[config.mk]
export PLATFORM = asap7
export DESIGN_NAME = seg7_card_decoder
export DESIGN_NICKNAME = d
export VERILOG_FILES = /design/src/rtl/seg7_card_decoder.sv
export SDC_FILE = /design/constraint.sdc
export NUM_CORES = 1
export LEC_CHECK = 0
export BUFFER_PORTS_ARGS = -buffer_cell BUFx4_ASAP7_75t_R
export CORE_MARGIN = 1
export CORE_UTILIZATION = 63
export CORNER = BC
export CTS_CLUSTER_DIAMETER = 20
export DETAILED_ROUTE_END_ITERATION = 16
export PLACE_DENSITY = 0.84
export SYNTH_ARGS = -nofsm -noshare
export SYNTH_HDL_FRONTEND = slang
export SYNTH_SLANG_ARGS = --single-unit
[constraint.sdc]
# times in ps, capacitances in fF
create_clock -name slow_clock -period 530 [get_ports slow_clock]
set_input_delay 26.5 -clock slow_clock [delete_from_list [all_inputs] [get_ports slow_clock]]
set_output_delay 26.5 -clock slow_clock [all_outputs]
set_load 3 [all_outputs]
[src/rtl/seg7_card_decoder.sv]
// seg7_card_decoder: qualifies an active-low 7-segment pattern {g,f,e,d,c,b,a}.
// A pattern must be seen STABLE_CYCLES times in a row before it is decoded
// into a card value (0=blank, 1=A, 2..10, 11=J, 12=Q, 13=K).
// Illegal patterns produce a one-cycle decode_err pulse.
// Optional feature macro: SEG7_ERR_COUNT_EN builds the saturating err_count
// register. Without it, err_count is tied to zero.
module seg7_card_decoder #(
  parameter int unsigned STABLE_CYCLES = 3
) (
  input  logic       slow_clock,
  input  logic       reset,
  input  logic [6:0] seg_in,
  input  logic       seg_valid,
  output logic       seg_ready,
  output logic [3:0] card_out,
  output logic       card_valid,
  input  logic       out_ready,
  output logic       decode_err,
  output logic [7:0] err_count
);

  localparam logic [3:0] STABLE_C = 4'(STABLE_CYCLES);

  typedef enum logic [1:0] {IDLE, QUALIFY, DECODE, OUT} state_t;

  state_t     state_q, state_d;
  logic [6:0] cand_q, cand_d;
  logic [3:0] count_q, count_d;
  logic [3:0] count_inc;
  logic       ready_q;
  logic       card_valid_q;
  logic       decode_err_q;
  logic [3:0] card_q;
  logic       xfer;

  // Returns 1 when the pattern is one of the fourteen displayable cards.
  function automatic logic pattern_legal(input logic [6:0] p);
    case (p)
      7'b1111111, 7'b0001000, 7'b0100100, 7'b0110000, 7'b0011001,
      7'b0010010, 7'b0000010, 7'b1111000, 7'b0000000, 7'b0010000,
      7'b1000000, 7'b1100001, 7'b0011000, 7'b0001001: pattern_legal = 1'b1;
      default:                                         pattern_legal = 1'b0;
    endcase
  endfunction

  // Card value for a legal pattern; illegal patterns map to 0 but are never loaded.
  function automatic logic [3:0] decode_value(input logic [6:0] p);
    case (p)
      7'b0001000: decode_value = 4'd1;
      7'b0100100: decode_value = 4'd2;
      7'b0110000: decode_value = 4'd3;
      7'b0011001: decode_value = 4'd4;
      7'b0010010: decode_value = 4'd5;
      7'b0000010: decode_value = 4'd6;
      7'b1111000: decode_value = 4'd7;
      7'b0000000: decode_value = 4'd8;
      7'b0010000: decode_value = 4'd9;
      7'b1000000: decode_value = 4'd10;
      7'b1100001: decode_value = 4'd11;
      7'b0011000: decode_value = 4'd12;
      7'b0001001: decode_value = 4'd13;
      default:    decode_value = 4'd0;
    endcase
  endfunction

  // ready_q is only ever high in IDLE/QUALIFY, so a transfer implies one of those states.
  assign xfer      = seg_valid & ready_q;
  assign count_inc = count_q + 4'd1;

  // Next-state logic: candidate capture, run-length counting and state transitions.
  always_comb begin
    state_d = state_q;
    cand_d  = cand_q;
    count_d = count_q;
    case (state_q)
      IDLE: begin
        if (xfer) begin
          cand_d  = seg_in;
          count_d = 4'd1;
          state_d = (STABLE_C == 4'd1) ? DECODE : QUALIFY;
        end
      end
      QUALIFY: begin
        if (xfer) begin
          if (seg_in == cand_q) begin
            count_d = count_inc;
            if (count_inc == STABLE_C) state_d = DECODE;
          end else begin
            cand_d  = seg_in;
            count_d = 4'd1;
          end
        end
      end
      DECODE: begin
        state_d = pattern_legal(cand_q) ? OUT : IDLE;
      end
      OUT: begin
        if (out_ready) state_d = IDLE;
      end
    endcase
  end

  // FSM and registered outputs; outputs are derived from the next state so
  // they line up with the state they describe.
  always_ff @(posedge slow_clock or posedge reset) begin
    if (reset) begin
      state_q      <= IDLE;
      cand_q       <= 7'd0;
      count_q      <= 4'd0;
      ready_q      <= 1'b0;
      card_valid_q <= 1'b0;
      decode_err_q <= 1'b0;
      card_q       <= 4'd0;
    end else begin
      state_q      <= state_d;
      cand_q       <= cand_d;
      count_q      <= count_d;
      ready_q      <= (state_d == IDLE) || (state_d == QUALIFY);
      card_valid_q <= (state_d == OUT);
      decode_err_q <= (state_d == DECODE) && !pattern_legal(cand_d);
      if (state_q == DECODE && pattern_legal(cand_q)) card_q <= decode_value(cand_q);
    end
  end

  assign seg_ready  = ready_q;
  assign card_valid = card_valid_q;
  assign decode_err = decode_err_q;
  assign card_out   = card_q;

`ifdef SEG7_ERR_COUNT_EN
  logic [7:0] err_count_q;

  // Saturating count of illegal patterns, bumped as the DECODE cycle ends.
  always_ff @(posedge slow_clock or posedge reset) begin
    if (reset) begin
      err_count_q <= 8'd0;
    end else if (state_q == DECODE && !pattern_legal(cand_q) && err_count_q != 8'hFF) begin
      err_count_q <= err_count_q + 8'd1;
    end
  end

  assign err_count = err_count_q;
`else
  assign err_count = 8'd0;
`endif

endmodule
==> results of run 1 <==
[state kept, by name, indices dropped and copies added (netlist names)]
| name | count |
|---|---|
| cand_q | 7 |
| card_out | 4 |
| count_q | 4 |
| state_q | 2 |
| card_valid | 1 |
| decode_err | 1 |
| seg_ready | 1 |
[layer usage]
layer | routed length [um] | up-vias
M7 | 0 | -
M6 | 0 | 0
M5 | 15 | 0
M4 | 52 | 16
M3 | 230 | 134
M2 | 157 | 960
M1 | - | 701
[cell type report]
class	count	area (um2)
fillers	222	11.18
repair buffers	17	1.735
well taps	46	1.341
multi-input cells	131	14.22
clock inverters	1	0.07290
flip-flops and latches	20	7.582
clock buffers	3	0.2187
inverters	28	1.327
tie cells	28	1.225
[worst max-delay path: cells and delay by family (launching register included)]
family                 cells  cell delay, ps
buffers and inverters      1               9
AOI/OAI and AO/OA          2              68
DFF                        1              67
and+or+nand+nor            3             104
[power breakdown]
part	switching [mW]	internal (mW)
Combinational	0.0229	0.0257
Sequential	0.0115	0.0459
Clock	0.0186	0.00878
[cell families (layout without fill, tap and decap cells)]
group | after synthesis | count (layout) | share of synthesized area
AOI/OAI and AO/OA | 41 | 41 | 0.1798
xor gates and xnor gates | 9 | 9 | 0.05706
buffers and inverters | 49 | 49 | 0.1349
DFF | 20 | 20 | 0.2997
other | 2 | 28 | 0.003458
and+or+nand+nor | 81 | 81 | 0.3251
[cells in the final DEF (no fill, tap or decap), types with 2 or more instances in the layout]
master,netlist,routed
DFFASRHQNx1,20,20
BUFx4,0,17
OA211x2,5,5
OR3x1,15,15
XNOR2x2,2,2
AO21x1,14,14
AND2x2,10,10
OR4x1,10,10
XOR2x2,7,7
AND4x1,4,4
BUFx2,13,3
OAI21x1,3,3
NAND3x1,5,5
TIEHIx1,1,20
AND3x1,9,9
TIELOx1,1,8
INVx1,23,23
OA21x2,10,10
NOR2x1,3,3
INVx2,4,4
NAND2x1,16,16
AOI21x1,4,4
[worst min-delay path by stage]
stage          cells past startpoint        start          end
6_report                           4    seg_in[5]    cand_q[5]
5_1_grt                            4    seg_in[5]    cand_q[5]
4_1_cts                            4    seg_in[5]    cand_q[5]
3_5_place_dp                       2  card_out[2]  card_out[2]
3_3_place_gp                       2  card_out[2]  card_out[2]
2_1_floorplan                      3    seg_in[5]    cand_q[5]
==> results.ini, run 1 <==
[setup_path]
arrival_ps=285
crit_path_start=state_q[1]
crit_slowest_cell=DFFASRHQNx1
cpPeakStageDelay_ps=67
reg2reg_depth=6
required_ps=565
cp_cell_sequence=INVx4 -> OR3x1 -> OA211x2 -> AO21x1 -> OR4x1 -> AND5x1
startpoint_type=register
r2r_slack_ps=281
crit_end=decode_err
cp-end-kind=register
reg2reg_to=decode_err
crit_path_max_fanout=22
crit_type=reg2reg
timing.rr.start=state_q[1]

[sta]
worst_slew_pin_slew_ps=123.4
setup_viol=0
fmax_ghz=4.008
hold_viol_final=0
holdWs_ps=20.12
maxSlewViolCount=0
slew_headroom=0.6145
rsz0062_at_grt=false
period_minus_slack_ps=249.5
setup_ws_ps=280.5
min_period_over_period=0.4707
worst_clock_skew_ps=3.062
finalSetupTns_ps=0

[cells_and_area]
finalNetCount=240
area_delta_synth_final_pct=9.569
final_area_um2=27.72
antenna_cells=0
drive_gt1_frac=0.3070
instances_no_fill=274
final_core_util=0.7125

[synthesis]
netlist_area_um2=25.30
yosysWarningCount=1
yosysTopAreaCell=DFFASRHQNx1
netlist_top_cells_count=23 x INVx1, 20 x DFFASRHQNx1, 16 x NAND2x1, 15 x OR3x1, 14 x AO21x1
avgSynthCellArea_um2=0.1252
async_reset_ff_frac=1.000
synth.most_common_cell=INVx1
synth_flop_cell=DFFASRHQNx1
synth-seq-cells=20
synth_top_area_share=0.2997
syn_inst=202
yosysUniqueCellTypes=38
synth_top_cells_by_area=DFFASRHQNx1 30%, NAND2x1 5.5%, OR3x1 5.2%
yosysSeqAreaShare=0.2997

[placed_design]
gp_congestion=0.5064
placed_area_um2=27.43
placed_cells=270
port_buffers=17
dp_hpwl_um=351.5
preCtsSetupSlack_ps=283.5

[die]
die_w_um=8.336
core-area_um2=38.90
rows=23
initial_utilization=0.6503
dieHeight_um=8.336
io_pins=26
die_area_um2=69.49

[clock_network]
htree_levels=1
cts_max_path_buffers=2
cts_tree=built
clock_latency_ps=35
cts_setup_buffers=0
clk_pin_slew_ps=27
clockRootBuffer=BUFx2
cts_repair_resize_count=0
cts_made_buffers=3
clock_sinks=20
hold_buffers=0

[pwr]
p_per_area_nw_per_um2=4816
peakVddDrop_mv=1.730
p_total_mw=0.1335
p_leak_nw=15.66

[grt]
grt_pass1_wl_um=750
grt_util_m4=0.02420
grt_use_m2=0.1896
top_usage_layer=M2
track_usage=0.08471
use_m3=0.1721
grt_max_degree=23
grt_pass1_vias=1692
grt_overflow=0

[routing]
vias=1811
viasPerCell=6.609
drt_pre_antenna_iters=3
drc=0
route.detailed.wl_per_inst_um=1.664
drt_iter0_drc=38
drt.antenna.violating_nets=0
wl_um=456

[outcome]
status=completed

[worst_hold_path]
min_path_type=in2reg

[flow_run]
drv_cap=0

Power figures use the tool's default switching activity.
==> inputs of run 2 (changes only) <==
- ABC_AREA: not set -> 1
- CORE_UTILIZATION: 63 -> 59
- PLACE_DENSITY: 0.84 -> 0.79
- clock period: 530 -> 255 ps (I/O delays scaled with it)
==> run 2 against run 1 <==
Worst setup slack worse by 260 ps. Cell count up 19%. Clock power up 110%. Non-clock buffer count up 8. Critical path depth up 4. Highest routed layer unchanged. Power up 98%.
==> results.ini, run 2 <==
[outcome]
status=completed

[sta]
fmax_ghz=4.228  ; +5.5%
maxSlewViolCount=0  ; unchanged
slew_headroom=0.6206  ; +0.006162
rsz0062_at_grt=false
worst_clock_skew_ps=3.422  ; +0.3608 ps
min_period_over_period=0.9276  ; +0.4569
hold_viol_final=0  ; unchanged
setup_viol=0  ; unchanged
period_minus_slack_ps=236.5  ; -12.94 ps
finalSetupTns_ps=0  ; unchanged
setup_ws_ps=18.46  ; -262.1 ps
worst_slew_pin_slew_ps=121.4  ; -1.972 ps

[clock_network]
clock_latency_ps=36  ; about the same
htree_levels=1  ; unchanged
clock_sinks=20  ; unchanged
cts_max_path_buffers=2  ; unchanged
clockRootBuffer=BUFx2
cts_tree=built
cts_made_buffers=3  ; unchanged
clk_pin_slew_ps=28  ; about the same
cts_repair_resize_count=0  ; unchanged

[cells_and_area]
largest_reg_flops=7  ; unchanged
drive_gt1_frac=0.2138  ; -0.09325
final_core_util=0.6879  ; -0.02465
fillers=282  ; +27%
area_delta_synth_final_pct=13.75
final_common_cell=NAND2x1
mostFrequentLayoutCells=46 x NAND2x1, 31 x NOR2x1, 29 x INVx1, 23 x OAI21x1
largest-register=cand_q
finalNetCount=288  ; +20%
antenna_cells=0  ; unchanged

[flow_run]
drv_cap=0  ; unchanged

[routing]
drt_iter0_drc=9  ; -76%
wl_um=472  ; +3.5%
drt.antenna.violating_nets=0  ; unchanged
vias=1929  ; +6.5%
viasPerCell=5.917  ; -10%
drt_pre_antenna_iters=2  ; -1
route.detailed.wl_per_inst_um=1.448  ; -13%
drc=0  ; unchanged

[worst_hold_path]
min_path_type=in2reg
worstHoldStart=seg_in[5]

[setup_path]
arrival_ps=260  ; -25 ps
cpPeakStageDelay_ps=67  ; about the same
path_buf_inv=1  ; unchanged
crit_path_start=cand_q[2]
critPathTopFamily=simple AND/OR/NAND/NOR gates
crit_slowest_cell=DFFASRHQNx1
required_ps=279  ; -287 ps
cp_cell_sequence=NAND2x1 -> INVx2 -> NAND2x1 -> NOR2x1 -> NOR2x1 -> NAND2x1 -> NOR2x1 -> AOI21x1 -> NAND2x1 -> OA21x2
crit_type=reg2reg
crit_path_max_fanout=8  ; -64%
timing.rr.start=cand_q[2]
startpoint_type=register
cp-end-kind=register
cpMostUsedCell=NAND2x1

[synthesis]
yosysUniqueCellTypes=26  ; -32%
netlist_area_um2=27.99  ; +11%
synth_top_cells_by_area=DFFASRHQNx1 27%, NAND2x1 14%, NOR2x1 9.7%
synth.most_common_cell=NAND2x1
synth_flop_cell=DFFASRHQNx1
synth-seq-cells=20  ; unchanged
yosysSeqAreaShare=0.2708  ; -0.02888
synth_top_area_share=0.2708  ; -0.02888
yosysWarningCount=1  ; unchanged
avgSynthCellArea_um2=0.1176  ; -6.1%
yosysTopAreaCell=DFFASRHQNx1
netlist_top_cells_count=46 x NAND2x1, 31 x NOR2x1, 29 x INVx1, 23 x OAI21x1, 20 x DFFASRHQNx1
async_reset_ff_frac=1.000  ; unchanged
syn_inst=238  ; +18%

[pwr]
p_leak_nw=17.61  ; +12%
peakVddDrop_mv=2.708  ; +56%
p_per_area_nw_per_um2=8299  ; +72%

[die]
die_area_um2=79.00  ; +14%
io_pins=26  ; unchanged
dieHeight_um=8.888  ; +6.6%
initial_utilization=0.6047  ; -0.04556
rows=25  ; +8.7%
core-area_um2=46.29  ; +19%
die_w_um=8.888  ; +6.6%

[grt]
grt_pass1_vias=1824  ; +7.8%
grt_max_degree=21  ; -8.7%
grt_pass1_wl_um=815  ; +8.7%
grt_overflow=0  ; unchanged
track_usage=0.08045  ; -0.004258

[placed_design]
port_buffers=17  ; unchanged
dp_hpwl_um=398.4  ; +13%
preCtsSetupSlack_ps=24.52  ; -258.9 ps
gp_congestion=0.5424  ; +7.1%

## run 2: cell count changes after synthesis, moves of 8 or more
cell and change:
OR3x1 -15, OAI21x1 +20, NAND3x1 +8, NOR2x1 +28, AO21x1 -9, NAND2x1 +30
OR4x1 -8
## run 2: per-layer routing
| layer | wire length, um | global-route usage |
|---|---|---|
| M2 | 189 | 0.1895 |
| M3 | 221 | 0.1592 |
| M4 | 49 | 0.02273 |
| M5 | 11 | 0.01938 |
| M6 | 0 | 0 |
| M7 | 0 | 0 |
## run 2: cell type report
type	instances	area (um2)	share of cell area
inverters	38	1.793	0.05632
flip-flops and latches	20	7.582	0.2381
multi-input cells	161	17.09	0.5366
clock buffers	3	0.2187	0.006868
tie cells	28	1.225	0.03846
clock inverters	1	0.07290	0.002289
well taps	50	1.458	0.04579
repair buffers	25	2.406	0.07555
## run 2: worst min-delay path: stages
cell and delay (ps):
BUFx4 17, NAND3x1 12, NAND2x1 12
## run 2: cell families after synthesis
kind of cell    count (synthesis)  share of synthesized area
compound gates                 40                     0.1594
xor+xnor                        7                    0.04010
buf+inv                        55                     0.1156
flops                          20                     0.2708
other cells                     2                   0.003125
simple gates                  114                     0.4109
## run 2: path summary, 6_finish.rpt
path | end | slack (ps) | cells after the start
max in group asynchronous | cand_q[1] | 226 | 2
setup / recovery | card_out[3] | 18 | 10
hold reg to reg | card_out[2] | 40 | 1
setup reg to reg | card_out[3] | 18 | 10
hold / removal | cand_q[5] | 4 | 3
min in group asynchronous | card_valid | 8 | 2
## run 2: stage by stage
stage | hold slack [ps] | instances | instance area (um2) | total power, mW
CTS | 3.484 | 326 | 31.84 | 0.2655
finish | 3.950 | 326 | 31.84 | 0.2643
floorplan | 18.38 | 264 | 29.13 | 0.1983
global placement | 38.91 | 320 | 31.41 | 0.2077
global route | 3.594 | 326 | 31.84 | 0.2738
detailed placement | 38.80 | 320 | 31.41 | 0.2080
## run 2: report_power, final
group / switching, mW / total [mW] / internal [mW]
sequential: 0.0100 / 0.0964 / 0.0864
clock: 0.0395 / 0.0578 / 0.0183
combinational: 0.0693 / 0.110 / 0.0408
total: 0.119 / 0.264 / 0.145
## run 2: what timing repair did
action / CTS / global route
hold endpoints to repair: 2 / 0
hold buffers: 2 / 0
setup buffers: 0 / 0
==> inputs of run 3 (changes only) <==
- CELL_PAD_IN_SITES_DETAIL_PLACEMENT: not set -> 0
- CELL_PAD_IN_SITES_GLOBAL_PLACEMENT: not set -> 1
- CORE_UTILIZATION: 59 -> 46
==> run 3 against run 2 <==
Power decreased by 0.13%. Largest power group unchanged. Non-clock buffer count decreased by 3. Cell count increased by 0.92%. Sequential share of layout area increased by 0.066 points. Utilization decreased by 14 points. Highest routed layer unchanged. Die area increased by 22%. Worst setup slack improved by 3.2 ps.
==> results.ini, run 3 (synthesized netlist as in run 2, its figures left out) <==
[outcome]
status=completed

[cells_and_area]
fillers=359  ; +27%
largest_reg_flops=7  ; unchanged
drive_gt1_frac=0.2051  ; -0.008640
antenna_cells=0  ; unchanged
area_delta_synth_final_pct=13.44
finalNetCount=285  ; -1.0%
mostFrequentLayoutCells=46 x NAND2x1, 31 x NOR2x1, 29 x INVx1, 23 x OAI21x1
final_common_cell=NAND2x1
largest-register=cand_q

[setup_path]
timing.rr.start=cand_q[2]
reg2reg_to=card_out[3]
crit_path_max_fanout=8  ; unchanged
r2r_slack_ps=22  ; +3 ps
cpMostUsedCell=NAND2x1
cpPeakStageDelay_ps=67  ; about the same
reg2reg_depth=10  ; unchanged
cp-end-kind=register
arrival_ps=259  ; about the same
crit_type=reg2reg
crit_slowest_cell=DFFASRHQNx1
startpoint_type=register
required_ps=281  ; +2 ps
cp_cell_sequence=NAND2x1 -> INVx2 -> NAND2x1 -> NOR2x1 -> NOR2x1 -> NAND2x1 -> NOR2x1 -> AOI21x1 -> NAND2x1 -> OA21x2

[routing]
wl_m4_um=21  ; -57%
vias=1858  ; -3.7%
drt.antenna.violating_nets=0  ; unchanged
wl_m2_um=198  ; +4.8%
wl_um=487  ; +3.2%
viasPerCell=5.647  ; -4.6%
drt_pre_antenna_iters=3  ; +1
drt_iter0_drc=12  ; +3
drc=0  ; unchanged
wl_m3_um=252  ; +14%
route.detailed.wl_per_inst_um=1.480  ; +2.2%

[grt]
grt_max_degree=21  ; unchanged
grt_pass1_vias=1776  ; -2.6%
grt_overflow=0  ; unchanged
grt_pass1_wl_um=778  ; -4.5%
track_usage=0.06279  ; -0.01766

[clock_network]
clock_latency_ps=36  ; about the same
cts_setup_buffers=0  ; unchanged
clk_pin_slew_ps=29  ; about the same
cts_max_path_buffers=2  ; unchanged
clock_sinks=20  ; unchanged
htree_levels=1  ; unchanged
cts_repair_resize_count=0  ; unchanged
cts_made_buffers=3  ; unchanged
cts_tree=built
hold_buffers=2  ; unchanged
clockRootBuffer=BUFx2

[die]
io_pins=26  ; unchanged
initial_utilization=0.4795  ; -0.1252
die_area_um2=96.06  ; +22%
rows=28  ; +12%
core-area_um2=58.38  ; +26%
die_w_um=9.801  ; +10%
dieHeight_um=9.801  ; +10%

[pwr]
p_int_mw=0.1443  ; -0.80%
power.switching_mw=0.1196  ; +0.69%
clkPwrFrac=0.227  ; +0.008
share_comb_of_total_power=0.405  ; -0.012
p_sw_frac=0.4533  ; +0.003707
peakVddDrop_mv=2.313  ; -15%
seqPwrFrac=0.368  ; +0.003
p_per_area_nw_per_um2=8311  ; +0.14%
p_leak_nw=17.36  ; -1.4%

[flow_run]
drv_cap=0  ; unchanged

[placed_design]
port_buffers=17  ; unchanged
gp_congestion=0.5492  ; +1.3%
dp_hpwl_um=404.4  ; +1.5%

[sta]
hold_viol_final=0  ; unchanged
maxSlewViolCount=0  ; unchanged
holdWs_ps=2.827  ; -1.123 ps
slew_headroom=0.5887  ; -0.03192
worst_slew_pin_slew_ps=131.6  ; +10.21 ps
rsz0062_at_grt=false
fmax_ghz=4.285  ; +1.4%
setup_viol=0  ; unchanged
period_minus_slack_ps=233.4  ; -3.179 ps
min_period_over_period=0.9151  ; -0.01247
worst_clock_skew_ps=3.348  ; -0.07441 ps
finalSetupTns_ps=0  ; unchanged

[worst_hold_path]
min_path_cells=3  ; unchanged
min_path_type=in2reg
worstHoldStart=seg_in[5]
min_to=cand_q[5]

## run 3: area by class of cell
type,count,area (um2),share of cell area
flip-flops and latches,20,7.582,0.2388
tie cells,28,1.225,0.03857
inverters,38,1.793,0.05647
multi-input cells,161,17.09,0.5381
clock inverters,1,0.07290,0.002296
repair buffers,22,2.143,0.06749
clock buffers,3,0.2187,0.006887
well taps,56,1.633,0.05142
## run 3: worst max-delay path, delay by kind of cell (launching register included)
kind	cells	cell delay (ps)
buf+inv	1	11
simple gates	7	104
flops	1	67
compound gates	2	40
## run 3: power groups by stage
| stage | sequential (mW) | clock [mW] | combinational (mW) |
|---|---|---|---|
| 3_3_place_gp | 0.0998 | 0 | 0.107 |
| 5_1_grt | 0.0979 | 0.0649 | 0.112 |
| 4_1_cts | 0.0973 | 0.0613 | 0.107 |
| 2_1_floorplan | 0.0918 | 0 | 0.106 |
| 3_5_place_dp | 0.0999 | 0 | 0.106 |
| 6_report | 0.0972 | 0.0598 | 0.107 |
## run 3: per-stage QoR
step / setup slack [ps] / util / instance area, um2 / instances / power [mW]
6_report: 21.64 / 0.5440 / 31.76 / 329 / 0.2639
2_1_floorplan: 39.36 / - / 29.13 / 264 / 0.1983
5_1_grt: 11.86 / 0.5440 / 31.76 / 329 / 0.2745
3_3_place_gp: 23.73 / 0.5365 / 31.32 / 323 / 0.2064
4_1_cts: 21.98 / 0.5440 / 31.76 / 329 / 0.2658
3_5_place_dp: 24.18 / 0.5365 / 31.32 / 323 / 0.2062
## run 3: metal layers
layer  vias to the layer above  part of all wire  track usage
M4                          20             0.043      0.01215
M1                         771                 -            -
M7                           -                 0            0
M3                          54              0.52       0.1320
M5                           0             0.029      0.01921
M2                        1013              0.41       0.1397
M6                           0                 0            0
## run 3: how the worst max path moves through the flow
stage                   start          end  slack [ps]  depth (start not counted)
CTS                 cand_q[2]  card_out[3]          22                         10
global placement    cand_q[2]  card_out[3]          24                         10
finish              cand_q[2]  card_out[3]          22                         10
detailed placement  cand_q[2]  card_out[3]          24                         10
floorplan           cand_q[6]  card_out[3]          39                          9
global route        cand_q[2]  card_out[3]          12                         10
